File: src/rtl/mul_share_pkg.sv
// Shared definitions for the two-port shared shift-add multiplier.
// Holds the scheduler state encoding, default operand width and port ids.
// Imported by mul_iter_dp and mul_share_sched.
package mul_share_pkg;

  // Default operand/result width of the shared multiplier.
  localparam int WIDTH_DEF = 32;

  // Requester identifiers; also the encoding of res_id and rr_last.
  localparam logic PORT0 = 1'b0;
  localparam logic PORT1 = 1'b1;

  // Scheduler states: waiting for a request, iterating, presenting result.
  typedef enum logic [1:0] {
    IDLE = 2'd0,
    BUSY = 2'd1,
    DONE = 2'd2
  } state_t;

endpackage

File: src/rtl/mul_iter_dp.sv
// Iterative shift-add multiply datapath: one partial product per step.
// Ports: clk/rst; load latches operands, clears acc, sets cnt=WIDTH;
//        step performs one add/shift; acc is the running product; last flags the final step.
module mul_iter_dp
  import mul_share_pkg::*;
#(
  parameter int WIDTH = WIDTH_DEF,
  parameter int CNT_W = 6
) (
  input  logic             clk,
  input  logic             rst,
  input  logic             load,
  input  logic             step,
  input  logic [WIDTH-1:0] op_a,
  input  logic [WIDTH-1:0] op_b,
  output logic [WIDTH-1:0] acc,
  output logic             last
);

  logic [WIDTH-1:0] a_q;
  logic [WIDTH-1:0] b_q;
  logic [WIDTH-1:0] acc_q;
  logic [CNT_W-1:0] cnt_q;

  always_ff @(posedge clk) begin
    if (rst) begin
      a_q   <= '0;
      b_q   <= '0;
      acc_q <= '0;
      cnt_q <= '0;
    end else if (load) begin
      a_q   <= op_a;
      b_q   <= op_b;
      acc_q <= '0;
      cnt_q <= CNT_W'(WIDTH);
    end else if (step) begin
      // Add the shifted multiplicand when the current multiplier bit is set;
      // carries out of the top bit are dropped, giving the modulo product.
      if (b_q[0]) begin
        acc_q <= acc_q + a_q;
      end
      a_q   <= a_q << 1;
      b_q   <= b_q >> 1;
      cnt_q <= cnt_q - 1'b1;
    end
  end

  assign acc  = acc_q;
  // The step taken while cnt==1 is the final one; cnt hits 0 at that edge.
  assign last = (cnt_q == CNT_W'(1));

endmodule

File: src/rtl/mul_share_sched.sv
// Round-robin scheduler sharing one iterative multiplier between two requesters.
// Ports: inN_valid/inN_ready/inN_a/inN_b per requester; res_valid pulse with res/res_id;
//        busy high from acceptance through the result cycle. Result has no backpressure.
module mul_share_sched
  import mul_share_pkg::*;
#(
  parameter int WIDTH = WIDTH_DEF,
  parameter int CNT_W = 6
) (
  input  logic             clk,
  input  logic             rst,
  input  logic             in0_valid,
  output logic             in0_ready,
  input  logic [WIDTH-1:0] in0_a,
  input  logic [WIDTH-1:0] in0_b,
  input  logic             in1_valid,
  output logic             in1_ready,
  input  logic [WIDTH-1:0] in1_a,
  input  logic [WIDTH-1:0] in1_b,
  output logic             res_valid,
  output logic             res_id,
  output logic [WIDTH-1:0] res,
  output logic             busy
);

  state_t           state;
  logic             rr_last;
  logic             id_q;
  logic [WIDTH-1:0] res_hold;
  logic             res_id_hold;

  logic             gnt0;
  logic             gnt1;
  logic             accept;
  logic [WIDTH-1:0] sel_a;
  logic [WIDTH-1:0] sel_b;
  logic [WIDTH-1:0] dp_acc;
  logic             dp_last;

  // Grant only in IDLE. On contention the port that was not served last wins.
  // rst masks the grant so a request coinciding with reset is not taken.
  always_comb begin
    gnt0 = 1'b0;
    gnt1 = 1'b0;
    if (state == IDLE && !rst) begin
      if (in0_valid && in1_valid) begin
        if (rr_last == PORT1) begin
          gnt0 = 1'b1;
        end else begin
          gnt1 = 1'b1;
        end
      end else if (in0_valid) begin
        gnt0 = 1'b1;
      end else if (in1_valid) begin
        gnt1 = 1'b1;
      end
    end
  end

  assign in0_ready = gnt0;
  assign in1_ready = gnt1;
  assign accept    = gnt0 | gnt1;
  assign sel_a     = gnt1 ? in1_a : in0_a;
  assign sel_b     = gnt1 ? in1_b : in0_b;

  mul_iter_dp #(
    .WIDTH (WIDTH),
    .CNT_W (CNT_W)
  ) u_dp (
    .clk  (clk),
    .rst  (rst),
    .load (accept),
    .step (state == BUSY),
    .op_a (sel_a),
    .op_b (sel_b),
    .acc  (dp_acc),
    .last (dp_last)
  );

  always_ff @(posedge clk) begin
    if (rst) begin
      state       <= IDLE;
      rr_last     <= PORT1;
      id_q        <= PORT0;
      res_hold    <= '0;
      res_id_hold <= PORT0;
    end else begin
      case (state)
        IDLE: begin
          if (accept) begin
            id_q    <= gnt1;
            rr_last <= gnt1;
            state   <= BUSY;
          end
        end
        BUSY: begin
          if (dp_last) begin
            state <= DONE;
          end
        end
        DONE: begin
          // Keep the result visible after the pulse; acc is cleared on the next load.
          res_hold    <= dp_acc;
          res_id_hold <= id_q;
          state       <= IDLE;
        end
        default: begin
          state <= IDLE;
        end
      endcase
    end
  end

  assign res_valid = (state == DONE);
  assign busy      = (state != IDLE);
  assign res       = res_valid ? dp_acc : res_hold;
  assign res_id    = res_valid ? id_q : res_id_hold;

endmodule

File: config.mk
export PLATFORM = asap7
export DESIGN_NAME = mul_share_sched
export DESIGN_NICKNAME = d
export VERILOG_FILES = /design/src/rtl/mul_share_pkg.sv /design/src/rtl/mul_iter_dp.sv /design/src/rtl/mul_share_sched.sv
export SDC_FILE = /design/constraint.sdc
export NUM_CORES = 1
export LEC_CHECK = 0
export ABC_AREA = 1
export BUFFER_PORTS_ARGS = -buffer_cell BUFx4_ASAP7_75t_R
export CAP_MARGIN = 20
export CORE_UTILIZATION = 40
export CORNER = BC
export CTS_CLUSTER_SIZE = 28
export DETAILED_ROUTE_END_ITERATION = 12
export GPL_ROUTABILITY_DRIVEN = 0
export GPL_TIMING_DRIVEN = 0
export SLEW_MARGIN = 20
export SYNTH_ARGS = -nofsm -noshare
export SYNTH_HDL_FRONTEND = slang
export SYNTH_SLANG_ARGS = --single-unit
export TNS_END_PERCENT = 50
File: constraint.sdc
# times in ps, capacitances in fF
create_clock -name clk -period 494 [get_ports clk]
set_input_delay 98.8 -clock clk [delete_from_list [all_inputs] [get_ports clk]]
set_output_delay 98.8 -clock clk [all_outputs]
set_load 1 [all_outputs]
File: asap7_excerpts/config.mk
# Excerpt of asap7/config.mk
# The design's config.mk overrides what is set with ?=.
export DONT_USE_CELLS          = *x1p*_ASAP7* *xp*_ASAP7*
export DONT_USE_CELLS          += SDF* ICG*
export IO_PLACER_H             ?= M4
export IO_PLACER_V             ?= M5
export MIN_ROUTING_LAYER       ?= M2
export MIN_CLK_ROUTING_LAYER   ?= M4
export MAX_ROUTING_LAYER       ?= M7
File: asap7_excerpts/tech.lef
# Excerpt of asap7/lef/asap7_tech_1x_201209.lef
LAYER M2
  TYPE ROUTING ;
  DIRECTION HORIZONTAL ;
  WIDTH 0.018 ;
  PITCH 0.045 0.036 ;
END M2
LAYER M3
  TYPE ROUTING ;
  DIRECTION VERTICAL ;
  PITCH 0.036 ;
  WIDTH 0.018 ;
END M3
LAYER M4
  TYPE ROUTING ;
  DIRECTION HORIZONTAL ;
  PITCH 0.048 ;
  WIDTH 0.024 ;
END M4
LAYER M5
  TYPE ROUTING ;
  DIRECTION VERTICAL ;
  PITCH 0.048 ;
  WIDTH 0.024 ;
END M5
LAYER M6
  TYPE ROUTING ;
  DIRECTION HORIZONTAL ;
  PITCH 0.064 ;
  WIDTH 0.032 ;
END M6
LAYER M7
  TYPE ROUTING ;
  DIRECTION VERTICAL ;
  PITCH 0.064 ;
  WIDTH 0.032 ;
  TYPE ROUTING ;
  DIRECTION VERTICAL ;
END M7
# Excerpt of asap7/lef/asap7sc7p5t_28_R_1x_220121a.lef
SITE asap7sc7p5t
  CLASS CORE ;
  SIZE 0.054 BY 0.270 ;
END asap7sc7p5t
File: asap7_excerpts/setRC.tcl
# Excerpt of asap7/setRC.tcl
# Resistance in kohm and capacitance in fF, per um of wire. Final timing uses extracted values instead.
set_layer_rc -layer M2 -resistance 4.62311E-02 -capacitance 1.84542E-01
set_layer_rc -layer M3 -resistance 3.63251E-02 -capacitance 1.53955E-01
set_layer_rc -layer M4 -resistance 2.03083E-02 -capacitance 1.89434E-01
set_layer_rc -layer M5 -resistance 1.93005E-02 -capacitance 1.71593E-01
set_layer_rc -layer M6 -resistance 1.18619E-02 -capacitance 1.76146E-01
set_layer_rc -layer M7 -resistance 1.25311E-02 -capacitance 1.47030E-01
set_wire_rc -signal -resistance 3.23151E-02 -capacitance 1.73323E-01
set_wire_rc -clock -resistance 5.13971E-02 -capacitance 1.44549E-01
File: asap7_excerpts/cells.lib
/* An excerpt, not the whole library; the values are those that the flow read. It holds, for a
   selection of cell families, the type with the most total area after synthesis of the first run.
   Some cells of the worst setup path after layout of the first run are included. Delay tables are
   given for some arcs of that path, cut to the rows and columns near its slews and loads. Units and
   nominal conditions, the same in each file, are given once. Everything else is left out. */
/* asap7/lib/NLDM/asap7sc7p5t_AO_RVT_FF_nldm_211120.lib.gz */
library (asap7sc7p5t_AO_RVT_FF_nldm_211120) {
  delay_model : table_lookup;
  capacitive_load_unit (1,ff);
  leakage_power_unit : "1pW";
  time_unit : "1ps";
  voltage_unit : "1V";
  nom_temperature : 0;
  nom_voltage : 0.77;
  operating_conditions (PVT_0P77V_0C) {
    process : 1;
    temperature : 0;
    voltage : 0.77;
  }
  lu_table_template (delay_template_7x7_x1) {
    variable_1 : input_net_transition;
    variable_2 : total_output_net_capacitance;
  }
  cell (AOI21x1_ASAP7_75t_R) {
    area : 0.11664;
    pin (Y) {
      direction : output;
      function : "(!A1 * !B) + (!A2 * !B)";
      max_capacitance : 23.04;
      timing () {
        related_pin : "A2";
        timing_sense : negative_unate;
        timing_type : combinational;
        cell_rise (delay_template_7x7_x1) {
          index_1 ("20, 40, 80");
          index_2 ("0.72, 1.44");
          values ( \
            "10.5845, 12.7651", \
            "13.1869, 15.8286", \
            "17.0023, 20.3459" \
          );
        }
      }
    }
    pin (A1) {
      direction : input;
      capacitance : 1.23979;
    }
    pin (A2) {
      direction : input;
      capacitance : 1.08977;
    }
    pin (B) {
      direction : input;
      capacitance : 1.24162;
    }
  }
  cell (AOI221x1_ASAP7_75t_R) {
    area : 0.20412;
    leakage_power () {
      value : 61.2019;
    }
    pin (Y) {
      direction : output;
      function : "(!A1 * !B1 * !C) + (!A1 * !B2 * !C) + (!A2 * !B1 * !C) + (!A2 * !B2 * !C)";
      max_capacitance : 46.08;
    }
    pin (A1) {
      direction : input;
      capacitance : 0.975663;
    }
    pin (A2) {
      direction : input;
      capacitance : 0.929709;
    }
    pin (B1) {
      direction : input;
      capacitance : 0.978058;
    }
    pin (B2) {
      direction : input;
      capacitance : 0.937198;
    }
    pin (C) {
      direction : input;
      capacitance : 0.953341;
    }
  }
}
/* asap7/lib/NLDM/asap7sc7p5t_INVBUF_RVT_FF_nldm_220122.lib.gz */
library (asap7sc7p5t_INVBUF_RVT_FF_nldm_211120) {
  lu_table_template (delay_template_7x7_x1) {
    variable_1 : input_net_transition;
    variable_2 : total_output_net_capacitance;
  }
  cell (BUFx2_ASAP7_75t_R) {
    area : 0.0729;
    pin (Y) {
      direction : output;
      function : "A";
      max_capacitance : 92.16;
      timing () {
        related_pin : "A";
        timing_sense : positive_unate;
        timing_type : combinational;
        cell_fall (delay_template_7x7_x1) {
          index_1 ("20, 40, 80");
          index_2 ("5.76, 11.52, 23.04");
          values ( \
            "24.1683, 31.066, 44.5322", \
            "29.1814, 36.1697, 49.6531", \
            "36.0939, 43.2757, 56.7233" \
          );
        }
      }
    }
    pin (A) {
      direction : input;
      capacitance : 0.577042;
    }
  }
  cell (INVx1_ASAP7_75t_R) {
    area : 0.04374;
    pin (Y) {
      direction : output;
      function : "!A";
      max_capacitance : 46.08;
      timing () {
        related_pin : "A";
        timing_sense : negative_unate;
        timing_type : combinational;
        cell_fall (delay_template_7x7_x1) {
          index_1 ("20, 40, 80");
          index_2 ("1.44, 2.88, 5.76, 11.52, 23.04");
          values ( \
            "10.1602, 14.3589, 21.2492, 34.4354, 61.0358", \
            "13.0167, 18.6943, 27.2499, 40.9069, 67.4718", \
            "16.525, 24.021, 35.6269, 53.035, 80.1167" \
          );
        }
      }
    }
    pin (A) {
      direction : input;
      capacitance : 0.683716;
    }
  }
}
/* asap7/lib/NLDM/asap7sc7p5t_OA_RVT_FF_nldm_211120.lib.gz */
library (asap7sc7p5t_OA_RVT_FF_nldm_211120) {
  cell (OAI21x1_ASAP7_75t_R) {
    area : 0.11664;
    leakage_power () {
      value : 91.5746;
    }
    pin (Y) {
      direction : output;
      function : "(!A1 * !A2) + (!B)";
      max_capacitance : 46.08;
    }
    pin (A1) {
      direction : input;
      capacitance : 1.23921;
    }
    pin (A2) {
      direction : input;
      capacitance : 1.07892;
    }
    pin (B) {
      direction : input;
      capacitance : 1.37889;
    }
  }
}
/* asap7/lib/NLDM/asap7sc7p5t_SEQ_RVT_FF_nldm_220123.lib */
library (asap7sc7p5t_SEQ_RVT_FF_nldm_220123) {
  lu_table_template (delay_template_7x7) {
    variable_1 : input_net_transition;
    variable_2 : total_output_net_capacitance;
  }
  cell (DFFHQNx1_ASAP7_75t_R) {
    area : 0.2916;
    leakage_power () {
      value : 150.698;
    }
    pin (QN) {
      direction : output;
      function : "IQN";
      max_capacitance : 46.08;
      timing () {
        related_pin : "CLK";
        timing_sense : non_unate;
        timing_type : rising_edge;
        cell_rise (delay_template_7x7) {
          index_1 ("10, 20, 40");
          index_2 ("2.88, 5.76");
          values ( \
            "44.0722, 53.2093", \
            "46.6707, 55.7888", \
            "50.3807, 59.4977" \
          );
        }
      }
    }
    pin (CLK) {
      direction : input;
      capacitance : 0.52201;
    }
    pin (D) {
      direction : input;
      capacitance : 0.62135;
    }
    ff (IQN,IQNN) {
      clocked_on : "CLK";
      next_state : "!D";
    }
  }
}
Word-level counts from Yosys, hierarchy flattened
Cells that the tools add are included.
{"block": "classes", "addsub": 2, "n_eq_ne": 5, "n_mux": 22, "bitwise_logic": 1, "reduce_logical": 10}
{"cell": "32-bit two-way mux", "count": 7}
{"cell": "32-bit adder", "count": 1}
{"cell": "6-bit two-way mux", "count": 2}
{"cell": "1-bit two-way mux", "count": 10}
{"cell": "6-bit by 1-bit equality test with 1-bit output (second input constant)", "count": 1}
{"cell": "2-bit AND reduction", "count": 3}
{"cell": "6-bit by 1-bit subtractor with 6-bit output (second input constant)", "count": 1}
{"cell": "2-bit two-way mux", "count": 2}
{"cell": "2-bit inequality test (second input constant)", "count": 2}
{"cell": "2-bit case mux with 2 select lines", "count": 1}
{"cell": "2-bit nonzero test", "count": 2}
{"cell": "2-bit by 1-bit equality test with 1-bit output (second input constant)", "count": 1}
{"cell": "2-bit equality test (second input constant)", "count": 1}
{"cell": "1-bit logical AND", "count": 2}
{"cell": "2-bit logical NOT", "count": 1}
{"cell": "2-bit OR reduction", "count": 1}
{"cell": "1-bit logical NOT", "count": 1}
{"cell": "1-bit bitwise OR", "count": 1}
{"block": "word_totals", "ff_bits": 139, "input_bits": 132, "output_inout_bits": 37, "word_cells": 50}

Depth between registers and ports, before layout
Gate-level depths: netlist of the first run.
{"block": "depth", "ltp_word": 7, "mapped_depth": 11, "mapped_depth_nobuf": 11}

Hierarchy
From an unflattened synthesis of the first run, not the netlist that was laid out.
{"block": "hier_totals", "cells_unflattened": 1357, "area_unflattened_um2": 161.065}
{"module": "mul_iter_dp", "n_inst": 1, "cells_per_inst": 925, "area_each_um2": 109.146, "seq_area_each_um2": 29.743}
{"module": "mul_share_sched", "n_inst": 1, "cells_per_inst": 432, "area_each_um2": 51.919, "seq_area_each_um2": 10.789}

Least setup slack after synthesis of the first run
No wires, ideal clock.
{"block": "synth_timing", "kind": "input -> output", "from": "input port rst", "to": "output port in1_ready", "arrival_ps": 199.5, "required_time_ps": 395.2, "setup_slack_ps": 195.7, "stages": 6, "path_buffers": 3, "cell_sequence": "BUFx2 > NOR2x2 > NAND2x2 > INVx1 > BUFx3 > BUFx3"}
{"block": "synth_between", "elab_chain_len": 3}
{"element": "start: declaration", "line": "mul_share_sched.sv:11", "rtl": "input logic rst,"}
{"element": "1-bit logical NOT", "line": "mul_share_sched.sv:45", "rtl": "if (state == IDLE && !rst) begin"}
{"element": "1-bit logical AND", "line": "mul_share_sched.sv:45"}
{"element": "1-bit two-way mux", "line": "mul_share_sched.sv:45"}
{"element": "end: declaration", "line": "mul_share_sched.sv:17", "rtl": "output logic in1_ready,"}
Every way passes these cells.

Worst setup path in the final report of the first run
{"block": "layout_timing", "from": "register state[0]", "to": "output port res[28]"}
{"block": "layout_between", "elab_chain_len": 2}
{"element": "start: declaration", "line": "mul_share_sched.sv:26", "rtl": "state_t state;"}
{"element": "start signal: assignment", "line": "mul_share_sched.sv:82", "rtl": "state <= IDLE;"}
{"element": "start signal: assignment", "line": "mul_share_sched.sv:93", "rtl": "state <= BUSY;"}
{"element": "start signal: assignment", "line": "mul_share_sched.sv:98", "rtl": "state <= DONE;"}
{"element": "2-bit equality test", "line": "mul_share_sched.sv:114", "rtl": "assign res_valid = (state == DONE);"}
{"element": "32-bit two-way mux"}
{"element": "end: declaration", "line": "mul_share_sched.sv:22", "rtl": "output logic [WIDTH-1:0] res,"}
Every way passes these cells.

Cells and area after synthesis of the first run, for the excerpt's cell types
{"cell": "DFFHQNx1", "count": 139, "area_um2": 40.532}
{"cell": "OAI21x1", "count": 121, "area_um2": 14.113}
{"cell": "AOI221x1", "count": 59, "area_um2": 12.043}
{"cell": "AOI21x1", "count": 96, "area_um2": 11.197}
{"cell": "INVx1", "count": 86, "area_um2": 3.762}
{"cell": "BUFx2", "count": 31, "area_um2": 2.260}
{"cell": "other types (25)", "count": 583, "area_um2": 60.099}
{"cell": "all cells", "count": 1115, "area_um2": 144.007}

Worst setup path after layout of the first run, arc by arc
Loads are pin plus wire capacitance. Wire resistance can move a delay away from a plain table lookup.
{"block": "layout_path_start", "kind": "register -> output", "launch_clock_arrival_ps": 63.1}
{"cell": "DFFHQNx1", "arc": "CLK -> QN", "edges": "rise -> rise", "wire_delay_in_ps": 0.0, "input_transition_ps": 11.7, "fanout": 2, "load_cap_fF": 3.01, "arc_delay_ps": 44.8, "out_arrival_ps": 107.9}
{"cell": "INVx1", "arc": "A -> Y", "edges": "rise -> fall", "wire_delay_in_ps": 0.2, "input_transition_ps": 26.9, "fanout": 3, "load_cap_fF": 2.54, "arc_delay_ps": 14.6, "out_arrival_ps": 122.8}
{"cell": "NOR2x1", "arc": "B -> Y", "edges": "fall -> rise", "wire_delay_in_ps": 0.2, "input_transition_ps": 18.9, "fanout": 8, "load_cap_fF": 8.48, "arc_delay_ps": 28.8, "out_arrival_ps": 151.8}
{"cell": "INVx1", "arc": "A -> Y", "edges": "rise -> fall", "wire_delay_in_ps": 4.2, "input_transition_ps": 58.7, "fanout": 6, "load_cap_fF": 6.85, "arc_delay_ps": 33.8, "out_arrival_ps": 189.7}
{"cell": "BUFx2", "arc": "A -> Y", "edges": "fall -> fall", "wire_delay_in_ps": 0.9, "input_transition_ps": 46.7, "fanout": 10, "load_cap_fF": 12.89, "arc_delay_ps": 36.8, "out_arrival_ps": 227.4}
{"cell": "AOI21x1", "arc": "A2 -> Y", "edges": "fall -> rise", "wire_delay_in_ps": 4.7, "input_transition_ps": 41.1, "fanout": 2, "load_cap_fF": 1.41, "arc_delay_ps": 15.8, "out_arrival_ps": 248.0}
{"cell": "BUFx4", "arc": "A -> Y", "edges": "rise -> rise", "wire_delay_in_ps": 0.1, "input_transition_ps": 18.6, "fanout": 1, "load_cap_fF": 1.13, "arc_delay_ps": 20.5, "out_arrival_ps": 268.6}
{"block": "layout_path_end", "arrival_ps": 268.8, "required_time_ps": 395.2, "setup_slack_ps": 126.4}

==> results of run 1 <==
metal layers:
layer  wire, µm  vias to the layer above  track usage, %  share of wire, %
M7            0                        -               0                 0
M6            0                        0               0                 0
M5           92                        0            2.33               2.7
M4          285                       94            4.11               8.4
M3         1570                      409            18.5                46
M2         1440                     5568            22.1                42
M1            -                     4175               -                 -
sequential cells by signal, summed over array words and instances (netlist names):
name,count
u_dp.a_q,32
rr_last,1
res_hold,32
id_q,1
u_dp.b_q,32
res_id_hold,1
u_dp.acc,32
u_dp.cnt_q,6
state,2
cells in the mapped netlist (all sizes together), types with 20 or more instances:
master,number
AND2,58
AO21,106
OA21,100
XNOR2,20
OAI21,121
BUF,80
INV,88
AOI21,96
NAND2,84
DFFHQN,139
NOR2,100
XOR2,46
AOI221,59
layout make-up:
| type | count | area share (%) |
|---|---|---|
| repair buffers | 167 | 9.93 |
| flip-flops and latches | 139 | 23.6 |
| plain buffers | 80 | 4.76 |
| clock inverters | 7 | 0.382 |
| clock buffers | 25 | 3.48 |
| multi-input cells | 808 | 53.2 |
| inverters | 88 | 2.28 |
| well taps | 138 | 2.34 |
through the flow:
step / cell area, µm² / util [%]
finish: 172 / 48.8
global route: 172 / 48.8
CTS: 172 / 48.8
detailed placement: 165 / 46.9
global placement: 165 / 46.9
floorplan: 144 / -
where the power goes:
group	internal, W	switching [W]
logic	0.000392	0.000396
clock network	0.000356	0.000195
registers	0.000561	0.0000826
total	0.00131	0.000674
worst max path at each step:
stage                                from   endpoint  slack, ps  cells past startpoint
global placement                      rst  in1_ready        157                      7
finish              state[0]$_SDFFE_PP0P_    res[28]        126                      6
floorplan                             rst  in1_ready        196                      6
CTS                 state[0]$_SDFFE_PP0P_    res[28]        122                      6
detailed placement                    rst  in1_ready        158                      7
global route        state[0]$_SDFFE_PP0P_    res[30]        112                      6
critical path: cells and delay by family, from the launching register on:
family | cells | cell delay (ps)
buf+inv | 4 | 106
flops | 1 | 45
simple gates | 1 | 29
compound gates | 1 | 16
cell families after synthesis:
| family | Yosys count | share of synthesized area, % |
|---|---|---|
| AO/OA/AOI/OAI | 489 | 40.1 |
| XOR/XNOR | 66 | 7.38 |
| adder cells (fa/ha/maj) | 1 | 0.142 |
| buffers and inverters | 168 | 8.40 |
| flip-flops | 139 | 28.1 |
| AND/OR/NAND/NOR | 252 | 15.9 |
==> metrics.cfg, run 1 <==
[synth]
yosysSeqAreaShare_pct = 28.1
ys_seq_elements = 139
yosys_most_used_dff = DFFHQNx1
yosysWarnings = 1
yosysTopAreaCell = DFFHQNx1
synthArstFlopShare_pct = 0
syn_inst = 1115
synth_fp_nets = 1248
synth_area_leaders = DFFHQNx1, OAI21x1, AOI221x1, AOI21x1, OA21x2
synth_area_um2 = 144
synth_top_area_share_pct = 28.1
synth_cell_type_count = 31
avgSynthCellArea_um2 = 0.129

[critical_path]
crit_path_frequent_cell = INVx1
max_stage_delay_ps = 45
path_max_fanout = 10
reg2reg_slack_ps = 265
crit_arrival_ps = 269
worstPathCellList = INVx1 -> NOR2x1 -> INVx1 -> BUFx2 -> AOI21x1 -> BUFx4
startpoint_type = flip-flop
r2r_end = u_dp.acc[26]$_SDFFE_PP0P_
reg2regPathDepth = 11
crit_path_end_kind = output port
critPathKind = flip-flop to output port
slowest_stage = DFFHQNx1
rr_startpoint = u_dp.a_q[1]$_SDFFE_PP0P_
worstPathRequired_ps = 395

[finish]
final_cell_mix = BUFx4, DFFHQNx1, OAI21x1
drive_gt1_share_pct = 39.9
area_growth_pct = 19.2
finalNonFillerCells = 1452
n_antenna_cell = 0
n_fill_cell = 1868
multiInputGateArea_um2 = 91.4
final_common_cell = BUFx4
ff_latch_area_um2 = 40.5
final_nets = 1434

[placed_design]
dp_slack_ps = 158
portBuffers = 167
dp_hpwl_mm = 2.80
dpl.cell_count = 1420

[cts]
insertion_delay_ps = 65
cts_setup_buffers = 0
clk_pin_slew_worst_paths_ps = 12
htree_levels = 4
clk_path_buf_depth = 2
cts-resized-gates = 0
postCtsHoldBufs = 0
cts_tree = done
cts_made_buffers = 17
cts_sinks = 139
clockRootBuffer = BUFx4

[floorplanning]
core_um2 = 352
std_cell_rows = 69
boundaryPins = 169
initial_core_util_pct = 40.9
die_h_um = 21.0
die_w_um = 21.0
dieArea_um2 = 440

[sta]
fmax_ghz = 2.72
slew_violations = 0
worstMarginPinSlew_ps = 72.2
tns_ps = 0
fin_crit_ps = 368
slew_headroom_pct = 77.4
finalHoldViolations = 0
setup_ws_ps = 126
min_period_over_period_pct = 74.4
hold_ws_ps = 42.4
skew_ps = 4.12
finalSetupViolations = 0
rsz0062_at_grt = no

[flow_run]
maxCapViolCount = 0

[drt]
vias = 10200
antenna_left = 0
wl_per_cell_um = 2.33
dr.pass1.iters = 4
via_per_inst = 7.06
finalWirelength_mm = 3.39
drtIter0Drc = 149
detail_route.drc_violations = 0

[power_and_ir_drop]
powerDensity_nw_per_um2 = 11500
power_w = 0.00198
ir_drop_uv = 3740
leakage_nw = 111

[worst_hold_path]
min_path_cells = 1
holdPathEnd = u_dp.b_q[1]$_SDFFE_PP0P_
hp-class = flip-flop to flip-flop
worstHoldStart = u_dp.b_q[1]$_SDFFE_PP0P_

[global_route]
grt_pass1_wl_mm = 5.23
grt_start_max_net_pins = 17
grt_pass1_vias = 9806
grt-ovfl-total = 0
grt_usage_pct = 9.61

[outcome]
status = finished clean

Power figures use the tool's default switching activity.
==> run 2: changes to the inputs <==
==> constraint.sdc (replaced) <==
# times in ps, capacitances in fF
create_clock -name clk -period 323 [get_ports clk]
set_input_delay 64.6 -clock clk [delete_from_list [all_inputs] [get_ports clk]]
set_output_delay 64.6 -clock clk [all_outputs]
set_load 1 [all_outputs]
==> metrics.cfg, run 2 (same netlist as run 1, synthesis figures left out) <==
[sta]
tns_ps = 0  ; unchanged
fin_crit_ps = 311
skew_ps = 4.24  ; was 4.12 ps
slew_violations = 0  ; unchanged
finalSetupViolations = 0  ; unchanged
worstMarginPinSlew_ps = 72.6  ; was 72.2 ps
slew_headroom_pct = 77.3  ; was 77.4%
min_period_over_period_pct = 96.2
rsz0062_at_grt = no  ; unchanged
setup_ws_ps = 12.2  ; was 126 ps
hold_ws_ps = 23.1  ; was 42.4 ps
fmax_ghz = 3.22
finalHoldViolations = 0  ; unchanged

[finish]
finalNonFillerCells = 1453  ; was 1452
final_cell_mix = BUFx4, DFFHQNx1, OAI21x1  ; unchanged
n_fill_cell = 1865  ; was 1868
n_antenna_cell = 0  ; unchanged
final_common_cell = BUFx4  ; unchanged
drive_gt1_share_pct = 40.2  ; was 39.9%
area_growth_pct = 19.4  ; was 19.2%
final_nets = 1435  ; was 1434

[drt]
finalWirelength_mm = 3.39  ; about the same
via_per_inst = 7.07  ; was 7.06
vias = 10300  ; was 10200
drtIter0Drc = 158  ; was 149
wl_per_cell_um = 2.33  ; about the same
dr.pass1.iters = 4  ; unchanged
detail_route.drc_violations = 0  ; unchanged
antenna_left = 0  ; unchanged

[placed_design]
dp_slack_ps = 55.0  ; was 158 ps
portBuffers = 167  ; unchanged
dpl.cell_count = 1420  ; unchanged
dp_hpwl_mm = 2.80  ; unchanged

[cts]
clk_path_buf_depth = 2  ; unchanged
htree_levels = 4  ; unchanged
clockRootBuffer = BUFx4  ; unchanged
insertion_delay_ps = 65  ; about the same
postCtsHoldBufs = 0  ; unchanged
cts_sinks = 139  ; unchanged
cts_made_buffers = 17  ; unchanged
clk_pin_slew_worst_paths_ps = 13  ; was 12 ps
cts_tree = done  ; unchanged

[power_and_ir_drop]
p_comb_share_pct = 39.8  ; was 39.7%
p_sw_w = 0.00103  ; was 0.000674 W
power_w = 0.00303  ; was 0.00198 W
leakage_nw = 112  ; was 111 nW
powerDensity_nw_per_um2 = 17600  ; was 11500 nW/µm²
pwr-share-seq_pct = 32.4  ; about the same
internal-power_w = 0.00200  ; was 0.00131 W
ir_drop_uv = 5710  ; was 3740 µV
clkPwrFrac_pct = 27.8  ; about the same
p_sw_share_pct = 34.0  ; about the same

[floorplanning]
die_h_um = 21.0  ; unchanged
initial_core_util_pct = 40.9  ; unchanged
boundaryPins = 169  ; unchanged
std_cell_rows = 69  ; unchanged
core_um2 = 352  ; unchanged
dieArea_um2 = 440  ; unchanged
die_w_um = 21.0  ; unchanged

[critical_path]
startpoint_type = flip-flop  ; unchanged
max_stage_delay_ps = 51  ; was 45 ps
slowest_stage = DFFHQNx2  ; was DFFHQNx1
path_max_fanout = 10  ; unchanged
worstPathCellList = NAND2x2 -> NOR2x2 -> NAND2x2 -> INVx1 -> BUFx3 -> BUFx3 -> BUFx4  ; was INVx1 -> NOR2x1 -> INVx1 -> BUFx2 -> AOI21x1 -> BUFx4
critPathKind = flip-flop to output port  ; unchanged
worstPathRequired_ps = 258  ; was 395 ps
crit_arrival_ps = 246  ; was 269 ps
crit_path_end_kind = output port  ; unchanged

[global_route]
grt-busiest-layer = M2  ; unchanged
grt_pass1_vias = 9810  ; was 9806
grt-ovfl-total = 0  ; unchanged
grt_usage_pct = 9.62  ; was 9.61%
use_m2_pct = 22.1  ; about the same
grtUsagem3_pct = 18.5  ; about the same
grt_pass1_wl_mm = 5.24  ; was 5.23 mm
grtUsagem4_pct = 4.11  ; unchanged
grt_start_max_net_pins = 17  ; unchanged

[outcome]
status = finished clean  ; unchanged

[flow_run]
maxCapViolCount = 0  ; unchanged

[worst_hold_path]
hp-class = input pin to flip-flop  ; was flip-flop to flip-flop

==> run 2: cell count changes in the layout (fill, tap and decap cells not counted), sizes merged <==
cell | previous run | this run
BUF | 272 | 273
==> run 2: worst paths after layout <==
kind	startpoint	end	slack, ps	cells past startpoint
worst min register to register	u_dp.b_q[1]$_SDFFE_PP0P_	u_dp.b_q[1]$_SDFFE_PP0P_	42	1
worst max register to register	state[0]$_SDFFE_PP0P_	u_dp.acc[26]$_SDFFE_PP0P_	94	7
worst min-delay path	in0_a[25]	u_dp.a_q[25]$_SDFFE_PP0P_	23	3
worst max-delay path	state[1]$_SDFFE_PP0P_	in1_ready	12	7
==> run 2: what timing repair did <==
| item | 4_1_cts | 5_1_grt |
|---|---|---|
| setup endpoints to repair | 10 | 8 |
| setup buffers | 0 | 1 |
| gates cloned | 0 | 0 |
| gates resized for setup | 2 | 2 |
==> run 2: metal layers <==
| metal | vias to the layer above | routed length [µm] |
|---|---|---|
| M4 | 93 | 297 |
| M7 | - | 0 |
| M1 | 4177 | - |
| M5 | 0 | 92 |
| M2 | 5580 | 1430 |
| M6 | 0 | 0 |
| M3 | 422 | 1570 |
==> run 2: final cells by class <==
class | instances | area [µm²] | area share (%)
Buffer | 80 | 8.19 | 4.77
Clock buffer | 25 | 5.98 | 3.48
Clock inverter | 7 | 0.656 | 0.382
Inverter | 88 | 3.94 | 2.29
Multi-Input combinational cell | 808 | 91.4 | 53.2
Sequential cell | 139 | 40.5 | 23.6
Tap cell | 138 | 4.02 | 2.34
Timing Repair Buffer | 168 | 17.2 | 10.0
==> run 2: worst max-delay path, delay by kind of cell, from the launching register on <==
kind | cells | cell delay [ps]
flip-flops | 1 | 51
buffers and inverters | 4 | 81
AND/OR/NAND/NOR | 3 | 47
==> run 2: stage by stage <==
stage	instance area, µm²	utilization [%]
finish	172	48.8
CTS	172	48.8
global route	172	48.8
detailed placement	165	46.9
floorplan	144	-
global placement	165	46.9
==> run 2: power by group through the flow <==
stage	sequential, W	combinational (W)	clock (W)
after floorplan	0.000986	0.00104	0
after global placement	0.00100	0.00120	0
after detailed placement	0.00100	0.00121	0
after CTS	0.000984	0.00121	0.000853
after global routing	0.000992	0.00126	0.000873
final	0.000984	0.00121	0.000843
==> run 3: changes to the inputs <==
--- a/config.mk
+++ b/config.mk
@@ -13,7 +13,7 @@
 export CTS_CLUSTER_SIZE = 28
 export DETAILED_ROUTE_END_ITERATION = 12
 export GPL_ROUTABILITY_DRIVEN = 0
-export GPL_TIMING_DRIVEN = 0
+export MAX_ROUTING_LAYER = M5
 export SLEW_MARGIN = 20
 export SYNTH_ARGS = -nofsm -noshare
 export SYNTH_HDL_FRONTEND = slang
==> metrics.cfg, run 3 (same netlist as run 1, synthesis figures left out) <==
[finish]
final_nets = 1373  ; was 1435
area_growth_pct = 14.3  ; was 19.4%
final_cell_area_um2 = 165  ; was 172 µm²
final_common_cell = BUFx4  ; unchanged
drive_gt1_share_pct = 37.0  ; was 40.2%
n_antenna_cell = 0  ; unchanged
final_cell_mix = BUFx4, DFFHQNx1, OAI21x1  ; unchanged

[critical_path]
worstPathRequired_ps = 258  ; about the same
crit_arrival_ps = 245  ; was 246 ps
crit_path_end_kind = output port  ; unchanged
startpoint_type = flip-flop  ; unchanged
path_max_fanout = 16  ; was 10
reg2regPathDepth = 8  ; was 7
reg2reg_slack_ps = 49  ; was 94 ps
critPathKind = flip-flop to output port  ; unchanged

[drt]
via_per_inst = 7.20  ; was 7.07
drtIter0Drc = 213  ; was 158
dr.pass1.iters = 4  ; unchanged
wl_per_cell_um = 2.29  ; was 2.33 µm
wl_m2_mm = 1.42  ; was 1.43 mm
m3_length_mm = 1.45  ; was 1.57 mm
routed-wl-m4_um = 213  ; was 297 µm
vias = 10000  ; was 10300
detail_route.drc_violations = 0  ; unchanged
antenna_left = 0  ; unchanged
finalWirelength_mm = 3.18  ; was 3.39 mm

[sta]
finalSetupViolations = 0  ; unchanged
skew_ps = 4.34  ; was 4.24 ps
slew_headroom_pct = 46.9  ; was 77.3%
fmax_ghz = 3.23  ; was 3.22 GHz
slew_violations = 0  ; unchanged
hold_ws_ps = 22.2  ; was 23.1 ps
tns_ps = 0  ; unchanged
fin_crit_ps = 310  ; was 311 ps
min_period_over_period_pct = 95.8  ; was 96.2%
rsz0062_at_grt = no  ; unchanged
worstMarginPinSlew_ps = 170  ; was 72.6 ps
finalHoldViolations = 0  ; unchanged

[floorplanning]
die_h_um = 21.0  ; unchanged
boundaryPins = 169  ; unchanged
std_cell_rows = 69  ; unchanged
dieArea_um2 = 440  ; unchanged
core_um2 = 352  ; unchanged
initial_core_util_pct = 40.9  ; unchanged
die_w_um = 21.0  ; unchanged

[placed_design]
dp_hpwl_mm = 2.46  ; was 2.80 mm
portBuffers = 168  ; was 167
placed_cell_area_um2 = 159  ; was 165 µm²

[global_route]
grt_pass1_vias = 9659  ; was 9810
grt_start_max_net_pins = 121  ; was 17
grt_usage_pct = 11.8  ; was 9.62%
grt-ovfl-total = 0  ; unchanged
grt_pass1_wl_mm = 4.99  ; was 5.24 mm

[worst_hold_path]
hp-class = input pin to flip-flop  ; unchanged
min_path_cells = 3  ; unchanged

[cts]
cts_made_buffers = 17  ; unchanged
clk_pin_slew_worst_paths_ps = 14  ; was 13 ps
clockRootBuffer = BUFx4  ; unchanged
cts_tree = done  ; unchanged
htree_levels = 4  ; unchanged
cts_sinks = 139  ; unchanged
clk_path_buf_depth = 2  ; unchanged
insertion_delay_ps = 65  ; about the same
postCtsHoldBufs = 0  ; unchanged

[power_and_ir_drop]
powerDensity_nw_per_um2 = 17300  ; was 17600 nW/µm²
ir_drop_uv = 4580  ; was 5710 µV
power_w = 0.00285  ; was 0.00303 W
leakage_nw = 104  ; was 112 nW

[outcome]
status = finished clean  ; unchanged

[flow_run]
maxCapViolCount = 0  ; unchanged

==> run 3: final timing paths <==
kind,start,end
max,state[1]$_SDFFE_PP0P_,in1_ready
max reg2reg,state[1]$_SDFFE_PP0P_,u_dp.a_q[25]$_SDFFE_PP0P_
min reg2reg,u_dp.b_q[18]$_SDFFE_PP0P_,u_dp.b_q[18]$_SDFFE_PP0P_
min,in0_a[24],u_dp.a_q[24]$_SDFFE_PP0P_
==> run 3: stage by stage <==
step / std cells / setup slack [ps] / util [%]
2_1_floorplan: 1115 / 93.1 / -
3_3_place_gp: 1359 / 36.1 / 45.1
3_5_place_dp: 1359 / 32.8 / 45.1
4_1_cts: 1391 / 3.21 / 46.7
5_1_grt: 1391 / 0.665 / 46.7
6_report: 1391 / 13.5 / 46.7
==> run 3: repair_timing <==
| action | in CTS | in global routing |
|---|---|---|
| setup buffers | 0 | 0 |
| endpoints found under the setup margin | 0 | 4 |
| resized for setup | 0 | 2 |
==> run 3: cell type report <==
| type | instances | area (µm²) |
|---|---|---|
| fill | 1828 | 188 |
| multi-input combinational | 808 | 91.4 |
| sequential | 139 | 40.5 |
| timing repair buffer | 186 | 19.0 |
| clock buffer | 22 | 4.78 |
| tap | 138 | 4.02 |
| inverter | 88 | 3.95 |
| clock inverter | 10 | 0.904 |
==> run 3: layer usage <==
metal / part of all wire (%) / up-vias / track usage, %
M7: 0 / - / -
M6: 0 / 0 / -
M5: 3.1 / 0 / 2.26
M4: 6.7 / 101 / 3.07
M3: 46 / 408 / 17.2
M2: 45 / 5451 / 21.6
M1: - / 4053 / -
==> run 3: power breakdown <==
part / internal [W] / switching (W) / leakage [nW]
Sequential: 0.000858 / 0.000161 / 22.6
Clock: 0.000440 / 0.000299 / 5.31
Combinational: 0.000545 / 0.000543 / 76.1
==> run 3: worst max-delay path, stage by stage (launching register included) <==
cell	delay [ps]
DFFHQNx1	49
NAND2x2	20
NOR2x2	15
NAND2x2	29
INVx3	28
BUFx4	30
